## config.mk

```make
export PLATFORM = ihp-sg13g2
export DESIGN_NAME = pooled_multi_queue_fifo_flat
export DESIGN_NICKNAME = d
export VERILOG_FILES = /design/src/rtl/pooled_multi_queue_fifo_if.sv /design/src/rtl/pooled_multi_queue_fifo.sv /design/src/flat_wrapper.sv
export SDC_FILE = /design/constraint.sdc
export NUM_CORES = 1
export LEC_CHECK = 0
export BUFFER_PORTS_ARGS = -buffer_cell sg13g2_buf_2
export CAP_MARGIN = 0
export CORE_ASPECT_RATIO = 1.4
export CORE_MARGIN = 20
export CORE_UTILIZATION = 45
export CTS_CLUSTER_DIAMETER = 60
export DETAILED_ROUTE_END_ITERATION = 10
export GPL_TIMING_DRIVEN = 0
export PLACE_DENSITY = 0.66
export SETUP_SLACK_MARGIN = 0.05
export SLEW_MARGIN = 20
export SYNTH_ARGS = -nofsm -noshare
export SYNTH_HDL_FRONTEND = slang
export SYNTH_SLANG_ARGS = --single-unit
```

## constraint.sdc

```tcl
create_clock -name clk -period 2.4 [get_ports clk]
set_input_delay 0.24 -clock clk [delete_from_list [all_inputs] [get_ports clk]]
set_output_delay 0.24 -clock clk [all_outputs]
set_load 0.01 [all_outputs]
```

## src/rtl/pooled_multi_queue_fifo_if.sv

```systemverilog
// Write/read bundle for the pooled multi-queue FIFO: one shared write port and
// per-queue head/pop streams with occupancy and peak-occupancy status.
interface pooled_multi_queue_fifo_if #(
    parameter int QUEUE_COUNT = 3,
    parameter int DATA_WIDTH  = 8,
    parameter int DEPTH       = 8
);
    localparam int TW = $clog2(QUEUE_COUNT);
    localparam int CW = $clog2(DEPTH + 1);

    logic                              in_valid;
    logic [TW-1:0]                     in_target;
    logic [DATA_WIDTH-1:0]             in_payload;
    logic [QUEUE_COUNT-1:0]            in_ready;
    logic [QUEUE_COUNT-1:0]            out_valid;
    logic [QUEUE_COUNT-1:0]            out_ready;
    logic [QUEUE_COUNT*DATA_WIDTH-1:0] out_payload;
    logic [QUEUE_COUNT*CW-1:0]         occupancy;
    logic [QUEUE_COUNT*CW-1:0]         high_water;

    modport master (
        output in_valid, in_target, in_payload, out_ready,
        input  in_ready, out_valid, out_payload, occupancy, high_water
    );

    modport slave (
        input  in_valid, in_target, in_payload, out_ready,
        output in_ready, out_valid, out_payload, occupancy, high_water
    );
endinterface

```

## src/rtl/pooled_multi_queue_fifo.sv

```systemverilog
// Multi-queue FIFO over one shared entry pool (per-queue linked lists + free bitmap).
// Define POOLED_MULTI_QUEUE_HIGH_WATER_EN to enable per-queue peak-occupancy registers.
module pooled_multi_queue_fifo #(
    parameter int QUEUE_COUNT = 3,
    parameter int DATA_WIDTH  = 8,
    parameter int DEPTH       = 8,
    parameter int RESERVED    = 1
) (
    input  logic                      clk,
    input  logic                      rst_n,
    pooled_multi_queue_fifo_if.slave  bus
);
    localparam int PW = $clog2(DEPTH);
    localparam int CW = $clog2(DEPTH + 1);
    localparam int TW = $clog2(QUEUE_COUNT);
    localparam logic [CW-1:0] RES_C   = CW'(RESERVED);
    localparam logic [CW-1:0] DEPTH_C = CW'(DEPTH);
    localparam logic [CW-1:0] LIMIT_C = CW'(DEPTH - (QUEUE_COUNT - 1) * RESERVED);

    logic [DATA_WIDTH-1:0]  mem        [DEPTH];
    logic [PW-1:0]          next_ptr   [DEPTH];
    logic [DEPTH-1:0]       free_map;
    logic [CW-1:0]          free_count;
    logic [PW-1:0]          head       [QUEUE_COUNT];
    logic [PW-1:0]          tail       [QUEUE_COUNT];
    logic [CW-1:0]          count      [QUEUE_COUNT];
    logic [CW-1:0]          count_next [QUEUE_COUNT];

    logic [QUEUE_COUNT-1:0] ready, valid, pop, push_vec;
    logic [CW-1:0]          short_sum, pop_total;
    logic [PW-1:0]          alloc, tgt_tail;
    logic                   push, tgt_link;

    // Entries still owed to under-reserved queues are not available to others.
    always_comb begin
        short_sum = '0;
        ready     = '0;
        for (int q = 0; q < QUEUE_COUNT; q++)
            if (count[q] < RES_C) short_sum = short_sum + (RES_C - count[q]);
        for (int q = 0; q < QUEUE_COUNT; q++)
            ready[q] = (count[q] < RES_C) || (free_count > short_sum);
    end

    always_comb begin
        alloc = '0;
        for (int i = DEPTH - 1; i >= 0; i--)
            if (free_map[i]) alloc = PW'(i);
    end

    always_comb begin
        valid     = '0;
        pop       = '0;
        push_vec  = '0;
        tgt_tail  = '0;
        tgt_link  = 1'b0;
        pop_total = '0;
        for (int q = 0; q < QUEUE_COUNT; q++) begin
            count_next[q] = count[q];
            valid[q]      = (count[q] != '0);
            pop[q]        = valid[q] && bus.out_ready[q];
            push_vec[q]   = bus.in_valid && (bus.in_target == TW'(q)) && ready[q];
            // Link behind the old tail only if something survives this cycle's pop.
            if (push_vec[q]) begin
                tgt_tail = tail[q];
                tgt_link = ((count[q] - CW'(pop[q])) != '0);
            end
            pop_total     = pop_total + CW'(pop[q]);
            count_next[q] = count[q] + CW'(push_vec[q]) - CW'(pop[q]);
        end
        push = |push_vec;
    end

    always_ff @(posedge clk) begin
        if (!rst_n) begin
            free_map   <= '1;
            free_count <= DEPTH_C;
            for (int q = 0; q < QUEUE_COUNT; q++) begin
                head[q]  <= '0;
                tail[q]  <= '0;
                count[q] <= '0;
            end
        end else begin
            for (int q = 0; q < QUEUE_COUNT; q++) begin
                count[q] <= count_next[q];
                if (push_vec[q]) tail[q] <= alloc;
                if (push_vec[q] && !tgt_link) head[q] <= alloc;
                else if (pop[q])              head[q] <= next_ptr[head[q]];
                if (pop[q]) free_map[head[q]] <= 1'b1;
            end
            if (push) free_map[alloc] <= 1'b0;
            free_count <= free_count - CW'(push) + pop_total;
        end
    end

    always_ff @(posedge clk) begin
        if (push) begin
            mem[alloc] <= bus.in_payload;
            if (tgt_link) next_ptr[tgt_tail] <= alloc;
        end
    end

    always_comb begin
        bus.in_ready    = ready;
        bus.out_valid   = valid;
        bus.out_payload = '0;
        bus.occupancy   = '0;
        for (int q = 0; q < QUEUE_COUNT; q++) begin
            bus.out_payload[q*DATA_WIDTH +: DATA_WIDTH] = mem[head[q]];
            bus.occupancy[q*CW +: CW]                   = count[q];
        end
    end

`ifdef POOLED_MULTI_QUEUE_HIGH_WATER_EN
    logic [CW-1:0] hw [QUEUE_COUNT];

    always_ff @(posedge clk) begin
        if (!rst_n) begin
            for (int q = 0; q < QUEUE_COUNT; q++) hw[q] <= '0;
        end else begin
            for (int q = 0; q < QUEUE_COUNT; q++)
                if (count_next[q] > hw[q]) hw[q] <= count_next[q];
        end
    end

    always_comb begin
        bus.high_water = '0;
        for (int q = 0; q < QUEUE_COUNT; q++) bus.high_water[q*CW +: CW] = hw[q];
    end
`else
    assign bus.high_water = '0;
`endif

    // Walk every list to build the linked-entry mask used by the pool invariants.
    logic [CW-1:0]    count_sum;
    logic [DEPTH-1:0] linked;
    logic [PW-1:0]    walk_ptr;
    logic             over_limit;

    always_comb begin
        count_sum  = '0;
        linked     = '0;
        walk_ptr   = '0;
        over_limit = 1'b0;
        for (int q = 0; q < QUEUE_COUNT; q++) begin
            count_sum  = count_sum + count[q];
            over_limit = over_limit || (count[q] > LIMIT_C);
            walk_ptr   = head[q];
            for (int k = 0; k < DEPTH; k++) begin
                if (CW'(k) < count[q]) begin
                    linked[walk_ptr] = 1'b1;
                    walk_ptr         = next_ptr[walk_ptr];
                end
            end
        end
    end

    a_conserve: assert property (@(posedge clk) disable iff (!rst_n)
        ((CW+1)'(count_sum) + (CW+1)'(free_count)) == (CW+1)'(DEPTH));
    a_disjoint: assert property (@(posedge clk) disable iff (!rst_n)
        (linked & free_map) == '0);
    a_bound: assert property (@(posedge clk) disable iff (!rst_n) !over_limit);
endmodule

```

## src/flat_wrapper.sv

```systemverilog
// flat-port wrapper written by rule: the top's interface ports become plain ports
module pooled_multi_queue_fifo_flat 
#(
    parameter int QUEUE_COUNT = 3,
    parameter int DATA_WIDTH  = 8,
    parameter int DEPTH       = 8,
    parameter int RESERVED    = 1
)
  (clk, rst_n, bus_in_valid, bus_in_target, bus_in_payload, bus_out_ready, bus_in_ready, bus_out_valid, bus_out_payload, bus_occupancy, bus_high_water);
  pooled_multi_queue_fifo_if #(.QUEUE_COUNT(QUEUE_COUNT), .DATA_WIDTH(DATA_WIDTH), .DEPTH(DEPTH)) bus_i ();
  input  logic clk;
  input  logic rst_n;
  input wire logic [$bits(bus_i.in_valid)-1:0] bus_in_valid;
  input wire logic [$bits(bus_i.in_target)-1:0] bus_in_target;
  input wire logic [$bits(bus_i.in_payload)-1:0] bus_in_payload;
  input wire logic [$bits(bus_i.out_ready)-1:0] bus_out_ready;
  output wire logic [$bits(bus_i.in_ready)-1:0] bus_in_ready;
  output wire logic [$bits(bus_i.out_valid)-1:0] bus_out_valid;
  output wire logic [$bits(bus_i.out_payload)-1:0] bus_out_payload;
  output wire logic [$bits(bus_i.occupancy)-1:0] bus_occupancy;
  output wire logic [$bits(bus_i.high_water)-1:0] bus_high_water;
  assign bus_i.in_valid = bus_in_valid;
  assign bus_i.in_target = bus_in_target;
  assign bus_i.in_payload = bus_in_payload;
  assign bus_i.out_ready = bus_out_ready;
  assign bus_in_ready = bus_i.in_ready;
  assign bus_out_valid = bus_i.out_valid;
  assign bus_out_payload = bus_i.out_payload;
  assign bus_occupancy = bus_i.occupancy;
  assign bus_high_water = bus_i.high_water;
  pooled_multi_queue_fifo #(.QUEUE_COUNT(QUEUE_COUNT), .DATA_WIDTH(DATA_WIDTH), .DEPTH(DEPTH), .RESERVED(RESERVED)) u_core (.clk(clk), .rst_n(rst_n), .bus(bus_i));
endmodule
```

Word-level counts from Yosys, hierarchy flattened
Memories as Yosys holds them, arrays and structs flattened.
Cells that the tools add are included.
{"block": "word_totals", "regBits": 12, "mem_bits_rw": 118, "out_inout_bits": 54, "wordCells": 165, "mem_count": 5}
{"memory": "u_core.mem", "depth": 8, "word_bits": 8, "read_ports": 3, "rd_clocked_by_memory_dff": 0, "write_ports": 1, "line": "pooled_multi_queue_fifo.sv:20", "rtl": "logic [DATA_WIDTH-1:0] mem [DEPTH];"}
{"memory": "u_core.next_ptr", "depth": 8, "word_bits": 3, "read_ports": 3, "rd_clocked_by_memory_dff": 0, "write_ports": 1, "line": "pooled_multi_queue_fifo.sv:21", "rtl": "logic [PW-1:0] next_ptr [DEPTH];"}
{"memory": "u_core.count", "depth": 3, "word_bits": 4, "read_ports": 3, "rd_clocked_by_memory_dff": 0, "write_ports": 3, "line": "pooled_multi_queue_fifo.sv:26", "rtl": "logic [CW-1:0] count [QUEUE_COUNT];"}
{"memory": "u_core.head", "depth": 3, "word_bits": 3, "read_ports": 3, "rd_clocked_by_memory_dff": 0, "write_ports": 3, "line": "pooled_multi_queue_fifo.sv:24", "rtl": "logic [PW-1:0] head [QUEUE_COUNT];"}
{"memory": "u_core.tail", "depth": 3, "word_bits": 3, "read_ports": 3, "rd_clocked_by_memory_dff": 0, "write_ports": 3, "line": "pooled_multi_queue_fifo.sv:25", "rtl": "logic [PW-1:0] tail [QUEUE_COUNT];"}
{"block": "op_classes", "n_addsub": 18, "order_cmp": 12, "eq_ne": 2, "mux": 81, "bitwise_logic": 17, "n_reduce_logical": 28}
{"op": "3-bit 2-to-1 mux", "count": 20}
{"op": "8-bit 2-to-1 mux", "count": 7}
{"op": "1-bit 2-to-1 mux", "count": 44}
{"op": "4-bit by 1-bit subtractor with 4-bit output", "count": 7}
{"op": "4-bit 2-to-1 mux", "count": 6}
{"op": "8-bit OR", "count": 3}
{"op": "4-bit nonzero test", "count": 6}
{"op": "4-bit by 1-bit adder with 4-bit output", "count": 4}
{"op": "1-bit logical AND", "count": 16}
{"op": "3-bit by 4-bit < comparator with 1-bit output, second input constant", "count": 4}
{"op": "4-bit adder", "count": 3}
{"op": "1-bit demux with 3-bit select", "count": 4}
{"op": "3-bit by 1-bit greater-or-equal comparator with 1-bit output, second input constant", "count": 4}
{"op": "4-bit by 1-bit < comparator with 1-bit output, second input constant", "count": 3}
{"op": "1-bit OR", "count": 12}
{"op": "1-bit by 4-bit subtractor with 4-bit output, first input constant", "count": 3}
{"op": "8-bit bitwise AND", "count": 1}
{"op": "8-bit NOT", "count": 1}
{"op": "4-bit > comparator", "count": 1}
{"op": "1-bit logical OR", "count": 3}
{"op": "3-bit OR reduction", "count": 1}
{"op": "1-bit by 1-bit adder with 2-bit output", "count": 1}
{"op": "2-bit by 1-bit == test with 1-bit output, second input constant", "count": 1}
{"op": "2-bit == test, second input constant", "count": 1}
{"op": "other kinds (2)", "count": 2}

Depth between registers and ports, before layout
Gate-level depths: netlist of the first run.
An unclocked memory read counts as a cell.
{"block": "depth", "depth_word": 20, "ltp_mapped": 13}

Worst setup path after synthesis of the first run
Ideal clock, no wire load.
{"block": "synth_path", "kind": "reg-to-reg", "start": "memory u_core.count[0][1] in the netlist's numbering", "end": "memory u_core.next_ptr[6][0] in the netlist's numbering", "setup_time_ps": 118, "t_arrival_ps": 1732, "path_slack_ps": 550, "path_stages_with_launch": 11, "n_path_buf": 2, "path_cell_list": "dfrbpq_1 -> buf_16 -> nor4_2 -> nor3_1 -> a221oi_1 -> buf_8 -> a22oi_1 -> o21ai_1 -> nand3_1 -> nand3b_1 -> mux2_1"}
{"element": "start: declaration", "line": "pooled_multi_queue_fifo.sv:26"}
{"element": "end: declaration", "line": "pooled_multi_queue_fifo.sv:21"}

==> out/metrics.cfg, run 1 <==
[die]
core_um2=33510
start_util=0.4581
num_rows=57
ioPinCount=70
dieArea_um2=50700
die_x_um=196.1
die_y_um=258.5
taps=0

[sta]
fin_skew_ns=0.006664
max_slew_margin=0.8096
slew_viol_final=0
finalSetupTns_ns=0
period_minus_slack_ns=2.225
setup_slack_ns=0.1753
max_freq_mhz=449.5
drv_fanout=1
hold_viol_final=0
tightest_slew_ns=0.4775
setup_viol=0
fin_crit_sh=0.9270
rsz0062_at_grt=false

[clock_network]
numCtsBuffers=49
cts_tree=done
clk_pin_slew_ns=0.02
cts_buffer_depth=3
clk_root_buffer_cell=buf_8
insertion_delay_ns=0.37
cts.sinks=130
cts_max_level=5

[setup_path]
cp_cell_sequence=buf_1 -> buf_4 -> buf_1 -> buf_2 -> buf_1 -> buf_2 -> mux4_1 -> mux2_1 -> buf_2
r2r_cells=15
cp-end-kind=output pin
path_max_fanout=8
cp.required_ns=2.16
path_delay_family=buffers and inverters
path_depth=9
worst_ep_arrival_time_ns=1.98
worstSetupStartpointType=register
worst_path_max_delay_cell=buf_2
crit_buf_inv=7
path_class=reg2out
cpPeakStageDelay_ns=0.21

[run_status]
violations=max-fanout violations
outcome=finished, violations left

[synth]
synth_area_leaders=dfrbpq_1 41%, mux2_1 15%, mux4_1 14%, buf_1 3.2%, nand2_1 2.8%
syn_area_per_cell_um2=19.19
synth_warnings=2
synth_commonest_cells=130 x dfrbpq_1, 130 x mux2_1, 68 x buf_1, 60 x nand2_1, 55 x mux4_1
synth_compound_area_frac=0.08008
synth_largest_area_cell=dfrbpq_1
syn-instance-count=800
yosys.area.top_type_share=0.4149
yosys.area_share.xor_xnor=0.01135
muxShareOfSynthArea=0.2902
ys_seq_area_frac=0.4149
synth_comb_area_leader=multiplexers
synth_seq_cells=130
synth_cell_types=38
synthFlopType=dfrbpq_1
syn_area_um2=15350
yosys.area_share.simple=0.1404

[grt]
gr-total-overflow=0
grt_util_all_layers=0.09137
grt_pass1_wl_um=51970
antenna_found_initial=0
grt_pass1_vias=7123
grt_max_degree=17

[power_and_ir_drop]
vdd_drop_max_mv=2.812
leakage_uw=1.030
intPower_uw=5737
netSwitchingFraction=0.2032
clkPwrFrac=0.388
p_switching_uw=1464
power_density_nw_per_um2=381.2
seqPwrFrac=0.460
p_comb_frac=0.152

[layout]
final_nets=1118
num-fill-cells=1799
area_delta_synth_final_pct=23.08
design_area_um2=18890
multiInputGateArea_um2=8023
drive_above_1_share=0.1443
seq_area_um2=6369
antenna_cells=0
post-route-util=0.5638

[drt]
firstDrtPassIters=5
wl_metal2_um=18440
drt_iter0_markers=538
antenna_left=0
route.metal4.wl_um=2370
routed-via-count=7193
drc_errors=0
avgRoutedWirePerCell_um=31.23
topRoutingLayerUsed=Metal5
avgViaCountPerCell=6.527
dr_wl_metal3_um=13590
wl_um=34420

[placed_design]
pre_cts_ws_ns=-0.1988
finalWeightedCongestion=0.5046
port_buffers=49
dpl_cell_area_um2=17180
dp_hpwl_um=26320

[worst_hold_path]
holdPathStages=3
min_path_type=in2reg

[run]
max_cap_violations=0

layout by cell type, fill, tap and decap left out, types with 4 or more instances in the layout:
master    synthesis  routed
nor3_1           25      25
tielo             1      12
buf_8             5      39
nor2_1           50      50
and2_1           13      13
buf_4             5      13
nand2b_1         19      19
nand4_1          10      10
mux2_1          130     130
nor4_1           10      10
nand3_1          13      13
o21ai_1          36      36
nor4_2            4       4
buf_1            68     103
xor2_1            4       4
nor2b_1          10      10
a22oi_1          27      27
nand3b_1          7       7
tiehi             1     130
buf_16            1      17
nand2_1          60      59
a21o_1            7       7
buf_2             9      76
or4_1             4       4
a221oi_1         14      14
a21oi_1          35      34
xnor2_1           8       8
dfrbpq_1        130     130
mux4_1           55      55
inv_1            22      23
through the flow:
stage | std cells | total power [µW] | hold WS, ns
finish | 1102 | 7202 | 0.09594
global route | 1102 | 7440 | 0.07461
CTS | 1095 | 7194 | 0.07515
detailed placement | 1040 | 4393 | 0.2942
global placement | 989 | 4348 | 0.2900
floorplan | 940 | 4045 | 0.2777
sequential cells by signal, summed over array words and instances, names as in the netlist:
signal,cells
u_core.head,9
u_core.count,12
u_core.free_count,4
u_core.next_ptr,24
u_core.mem,64
u_core.tail,9
u_core.free_map,8
power groups by stage:
stage | Combinational, µW | Clock, µW | Sequential, µW
after floorplan | 766 | 0 | 3280
after global placement | 1020 | 0 | 3330
after detailed placement | 1060 | 0 | 3330
after CTS | 1070 | 2810 | 3310
after global routing | 1190 | 2920 | 3330
final | 1090 | 2800 | 3310
layout make-up:
cell class	instances	area share
Inverter	24	0.007587
Clock buffer	49	0.07961
Tie cell	142	0.05455
Multi-Input combinational cell	556	0.4247
Buffer	88	0.04302
Clock inverter	2	0.0005762
Timing Repair Buffer	111	0.05291
Sequential cell	130	0.3371
cell families (layout without fill, tap and decap cells):
family                 count (synthesis)  after routing
XOR/XNOR                              12             12
other                                  2            142
AO/OA/AOI/OAI                        119            119
AND/OR/NAND/NOR                      240            240
multiplexers                         185            185
flip-flops                           130            130
buffers and inverters                112            274
worst paths after layout:
kind                 startpoint  slack [ns]               endpoint
max reg2reg  u_core.count[0][9]        0.21  u_core.next_ptr[3][0]
min reg2reg   u_core.tail[0][8]        0.30      u_core.tail[0][8]
max           u_core.head[1][1]        0.18    bus_out_payload[15]
min                       rst_n         0.1     u_core.free_map[1]
metal layers:
layer	track usage	vias up
Metal5	0	-
Metal4	0.009759	4
Metal3	0.1257	293
Metal2	0.2465	3341
Metal1	-	3555
timing repair:
action,4_1_cts,5_1_grt
pin swaps,4,12
setup endpoints to repair,87,103
setup buffers,4,7
hold buffers,0,0
gates resized for setup,15,16
worst reg2reg max path: cells and delay by family, from the launching register on:
| kind | cells | stage delay, ns |
|---|---|---|
| AND/OR/NAND/NOR | 3 | 0.40 |
| AO/OA/AOI/OAI | 4 | 0.63 |
| flip-flops | 1 | 0.18 |
| buffers and inverters | 7 | 0.71 |
| multiplexers | 1 | 0.15 |
(Power assumes the default switching activity.)
==> run 2, diff against run 1 <==
--- a/config.mk
+++ b/config.mk
@@ -13,6 +13,7 @@
 export CTS_CLUSTER_DIAMETER = 60
 export DETAILED_ROUTE_END_ITERATION = 10
 export GPL_TIMING_DRIVEN = 0
+export MAX_ROUTING_LAYER = Metal4
 export PLACE_DENSITY = 0.66
 export SETUP_SLACK_MARGIN = 0.05
 export SLEW_MARGIN = 20
==> run 2 against run 1 <==
  * Combinational power about the same
  * Sequential share of layout area hardly changed
  * The run still ends with max-fanout violations unresolved
  * Die area unchanged
  * First-iteration DRC count up 2.8%
  * Non-clock buffer count did not move
  * Register-to-register slack barely moved
==> out/metrics.cfg, run 2 (same netlist as run 1, synthesis figures left out) <==
[run_status]
violations=max-fanout violations
outcome=finished, violations left

[power_and_ir_drop]
p_switching_uw=1459
intPower_uw=5736
vdd_drop_max_mv=2.791
power_density_nw_per_um2=381.2
clkPwrFrac=0.388
seqPwrFrac=0.460
p_comb_frac=0.152
netSwitchingFraction=0.2028
leakage_uw=1.030

[placed_design]
placed_cells=1040
finalWeightedCongestion=0.6244
dpl_cell_area_um2=17180
dp_hpwl_um=26320
pre_cts_ws_ns=-0.1988
port_buffers=49

[layout]
num-fill-cells=1800
area_delta_synth_final_pct=23.00
final_nets=1118
finalNonFillerCells=1102
layout_common_cells=130 x mux2_1, 130 x dfrbpq_1, 130 x tiehi
reg_top3=u_core.mem x64, u_core.next_ptr x24, u_core.count x12
design_area_um2=18880
largest-register=u_core.mem
antenna_cells=0
largest_register_ffs=64
drive_above_1_share=0.1434

[die]
start_util=0.4581
die_y_um=258.5
taps=0
ioPinCount=70
core_um2=33510
dieArea_um2=50700
num_rows=57
die_x_um=196.1

[clock_network]
cts_buffer_depth=3
cts_tree=done
insertion_delay_ns=0.37
clk_root_buffer_cell=buf_8
cts_max_level=5
clk_pin_slew_ns=0.02
cts_hold_buffers=0
cts.sinks=130
numCtsBuffers=49

[setup_path]
cp-end-kind=output pin
path_max_fanout=8
path_class=reg2out
cp_cell_sequence=buf_1 -> buf_1 -> buf_2 -> buf_1 -> buf_2 -> mux2_1 -> a22oi_1 -> o21ai_1 -> buf_2
cpPeakStageDelay_ns=0.21
cp.required_ns=2.16
worst_ep_arrival_time_ns=1.97
worst_path_max_delay_cell=buf_2
worstSetupStartpointType=register

[sta]
max_slew_margin=0.8118
fin_skew_ns=0.007394
max_freq_mhz=451.9
setup_slack_ns=0.1870
tightest_slew_ns=0.4719
rsz0062_at_grt=false
fin_crit_sh=0.9221
period_minus_slack_ns=2.213
drv_fanout=1
setup_viol=0
hold_viol_final=0
slew_viol_final=0

[drt]
antenna_left=0
avgViaCountPerCell=6.444
drt_iter0_markers=553
avgRoutedWirePerCell_um=31.32
firstDrtPassIters=5
routed-via-count=7101
wl_um=34520
drc_errors=0

[grt]
antenna_found_initial=0
grt_pass1_wl_um=51990
grt_max_degree=17
grt_pass1_vias=7173
gr-total-overflow=0
grt_util_all_layers=0.1272

[worst_hold_path]
min_path_type=in2reg

[run]
max_cap_violations=0

-- run 2: cell count changes in the layout (fill, tap and decap cells not counted) --
cell / change
buf_1: +1
buf_2: +1
buf_4: -2
-- run 2: layout make-up --
| cell class | count | area [µm²] | share of cell area |
|---|---|---|---|
| Clock inverter | 2 | 10.89 | 0.0005766 |
| Buffer | 88 | 812.9 | 0.04305 |
| Sequential cell | 130 | 6369 | 0.3373 |
| Tie cell | 142 | 1031 | 0.05458 |
| Inverter | 24 | 143.3 | 0.007592 |
| Clock buffer | 49 | 1504 | 0.07967 |
| Multi-Input combinational cell | 556 | 8023 | 0.4249 |
| Timing Repair Buffer | 111 | 987.0 | 0.05228 |
-- run 2: timing repair --
action | 4_1_cts | 5_1_grt
setup buffers | 4 | 7
setup endpoints to repair | 87 | 104
pin swaps | 4 | 10
gates resized for setup | 15 | 13
-- run 2: worst paths after layout --
| check | depth (start not counted) | endpoint | slack (ns) | start |
|---|---|---|---|---|
| min | 3 | u_core.free_map[1] | 0.10 | rst_n |
| min reg2reg | 2 | u_core.tail[0][5] | 0.30 | u_core.tail[0][5] |
| max reg2reg | 14 | u_core.mem[3][3] | 0.22 | u_core.count[0][9] |
| max | 9 | bus_out_payload[7] | 0.19 | u_core.head[0][0] |
-- run 2: through the flow --
| step | setup TNS (ns) | hold WS (ns) | utilization | power, µW |
|---|---|---|---|---|
| 2_1_floorplan | 0 | 0.2777 | - | 4045 |
| 3_3_place_gp | 0 | 0.2900 | 0.5017 | 4348 |
| 3_5_place_dp | -4.810 | 0.2942 | 0.5127 | 4393 |
| 4_1_cts | 0 | 0.07515 | 0.5599 | 7194 |
| 5_1_grt | 0 | 0.07632 | 0.5635 | 7439 |
| 6_report | 0 | 0.1017 | 0.5635 | 7197 |
-- run 2: power groups by stage --
stage	clock network, µW	logic (µW)	registers, µW
2_1_floorplan	0	766	3280
3_3_place_gp	0	1020	3330
6_report	2790	1090	3310
5_1_grt	2920	1190	3330
4_1_cts	2810	1070	3310
3_5_place_dp	0	1060	3330
-- run 2: routing by layer --
metal   global-route usage  vias to the layer above  wire length [µm]  part of all wire
Metal1                   -                     3551                 -                 -
Metal2              0.2468                     3260             18530              0.54
Metal3              0.1256                      290             13610              0.39
Metal4            0.009759                        0              2378             0.069
Metal5                   -                        -                 0                 0
-- run 2: worst max-delay path, delay by kind of cell (launching register included) --
| family | cells | cell delay [ns] |
|---|---|---|
| buffers and inverters | 6 | 1.06 |
| flip-flops | 1 | 0.16 |
| AO/OA/AOI/OAI | 2 | 0.18 |
| multiplexers | 1 | 0.19 |
==> run 3, diff against run 2 <==
--- a/config.mk
+++ b/config.mk
@@ -6,7 +6,7 @@
 export NUM_CORES = 1
 export LEC_CHECK = 0
 export BUFFER_PORTS_ARGS = -buffer_cell sg13g2_buf_2
-export CAP_MARGIN = 0
+export CAP_MARGIN = 20
 export CORE_ASPECT_RATIO = 1.4
 export CORE_MARGIN = 20
 export CORE_UTILIZATION = 45
==> constraint.sdc (replaced) <==
create_clock -name clk -period 2.6 [get_ports clk]
set_input_delay 0.26 -clock clk [delete_from_list [all_inputs] [get_ports clk]]
set_output_delay 0.26 -clock clk [all_outputs]
set_load 0.01 [all_outputs]
==> run 3 against run 2 <==
  * The flow still finishes with violations (max-fanout violations)
  * Global-route usage fell by 0.053 points
  * Register-to-register slack barely moved
  * Critical path depth did not move
  * Clock power fell by 7.5%
  * Combinational power fell by 9%
  * Non-clock buffer count fell by 8
  * Clock skew fell by 0.0016 ns
  * Sequential share of layout area rose by 0.23 points
  * Design area fell by 0.69%
  * Largest power group unchanged
  * Highest routed layer unchanged
==> out/metrics.cfg, run 3 (same netlist as run 1, synthesis figures left out) <==
[placed_design]
dp_hpwl_um=26320
finalWeightedCongestion=0.6244
port_buffers=49
dpl_cell_area_um2=17180

[grt]
grt_use_metal4=0.01020
gr-total-overflow=0
grt_pass1_wl_um=51800
grt_util_all_layers=0.1267
top_usage_layer=Metal2
grt_pass1_vias=7157
grt_max_degree=17
antenna_found_initial=0
use_metal3=0.1264
grt.metal2_usage=0.2436

[power_and_ir_drop]
power_density_nw_per_um2=353.2
leakage_uw=1.036
vdd_drop_max_mv=3.013

[run]
max_cap_violations=0

[setup_path]
reg2reg_from=u_core.count[0][10]
cp.required_ns=2.34
worstSetupStartpointType=register
path_class=reg2out
r2r_cells=14
regToRegEndpoint=u_core.next_ptr[6][1]
path_max_fanout=8
worst_ep_arrival_time_ns=2.16
worst-r2r-setup-slack_ns=0.23
startpoint=u_core.head[2][1]
cp-end-kind=output pin
setup.worst_path.end=bus_out_payload[18]

[drt]
avgViaCountPerCell=6.479
drc_errors=0
firstDrtPassIters=5
avgRoutedWirePerCell_um=31.42
wl_um=34370
antenna_left=0
drt_iter0_markers=513
routed-via-count=7088

[clock_network]
cts_tree=done
clk_root_buffer_cell=buf_8
numCtsBuffers=49
insertion_delay_ns=0.37
cts_buffer_depth=3
clk_pin_slew_ns=0.02
cts_hold_buffers=0
cts.sinks=130
cts_max_level=5

[layout]
antenna_cells=0
drive_above_1_share=0.1307
design_area_um2=18750
final_nets=1110
largest-register=u_core.mem
num-fill-cells=1805
reg_top3=u_core.mem x64, u_core.next_ptr x24, u_core.count x12
layout_common_cells=130 x mux2_1, 130 x dfrbpq_1, 130 x tiehi
area_delta_synth_final_pct=22.15
largest_register_ffs=64

[die]
die_y_um=258.5
num_rows=57
start_util=0.4581
die_x_um=196.1
dieArea_um2=50700
taps=0
core_um2=33510
ioPinCount=70

[worst_hold_path]
min_path_type=in2reg

[sta]
slew_viol_final=0
max_freq_mhz=413.3
drv_fanout=1
max_slew_margin=0.8175
fin_crit_sh=0.9306
hold_viol_final=0
period_minus_slack_ns=2.419
rsz0062_at_grt=false
fin_skew_ns=0.005748
finalSetupTns_ns=0
tightest_slew_ns=0.4577
setup_viol=0

[run_status]
violations=max-fanout violations
outcome=finished, violations left

-- run 3: changes by cell type in the layout (fill, tap and decap cells not counted), sizes merged --
cell  change
buf       -8
-- run 3: area by class of cell --
class                           instances  area [µm²]  share of cell area
Buffer                                 88       811.0             0.04326
Multi-Input combinational cell        556        8018              0.4276
Timing Repair Buffer                  103       865.5             0.04616
Inverter                               24       141.5            0.007548
Sequential cell                       130        6369              0.3397
Clock buffer                           49        1504             0.08022
Clock inverter                          2       10.89           0.0005806
Tie cell                              142        1031             0.05496
-- run 3: per-stage QoR --
stage / utilization / hold WS, ns / instances / power [µW] / worst slack (ns)
2_1_floorplan: - / 0.2777 / 940 / 3733 / 0.7497
3_3_place_gp: 0.5017 / 0.2900 / 989 / 4014 / 0.4662
3_5_place_dp: 0.5127 / 0.2942 / 1040 / 4055 / 0.001178
4_1_cts: 0.5582 / 0.09515 / 1091 / 6637 / 0.05310
5_1_grt: 0.5596 / 0.09539 / 1094 / 6847 / 0.04956
6_report: 0.5596 / 0.1177 / 1094 / 6623 / 0.1805
-- run 3: worst max-delay path: stages (launching register included) --
cell      delay [ns]
dfrbpq_1        0.16
buf_1           0.08
buf_1           0.28
buf_1           0.20
buf_2           0.21
buf_1           0.22
buf_2           0.23
mux4_1          0.18
mux2_1          0.13
buf_2           0.09
-- run 3: layer usage --
layer	part of all wire	vias up	wire (µm)
Metal2	0.53	3255	18270
Metal1	-	3539	-
Metal4	0.071	0	2437
Metal5	0	-	0
Metal3	0.40	294	13660
-- run 3: how the worst min path moves through the flow --
stage | startpoint | to | depth (start not counted)
after global routing | bus_out_ready[1] | u_core.count[0][6] | 3
after CTS | rst_n | u_core.free_map[4] | 3
after global placement | u_core.tail[0][5] | u_core.tail[0][5] | 2
final | rst_n | u_core.free_map[1] | 3
after floorplan | u_core.tail[0][4] | u_core.tail[0][4] | 2
after detailed placement | u_core.tail[0][1] | u_core.tail[0][1] | 2
-- run 3: power breakdown --
| group | switching (µW) | internal, µW | total, µW |
|---|---|---|---|
| clock | 752 | 1820 | 2580 |
| sequential | 126 | 2930 | 3060 |
| combinational | 463 | 524 | 987 |
| total | 1340 | 5280 | 6620 |
-- run 3: timing repair --
item / CTS / global route
setup buffers: 0 / 3
pin swaps: 0 / 3
resized for setup: 4 / 9
cloned: 0 / 0
endpoints found under the setup margin: 26 / 86
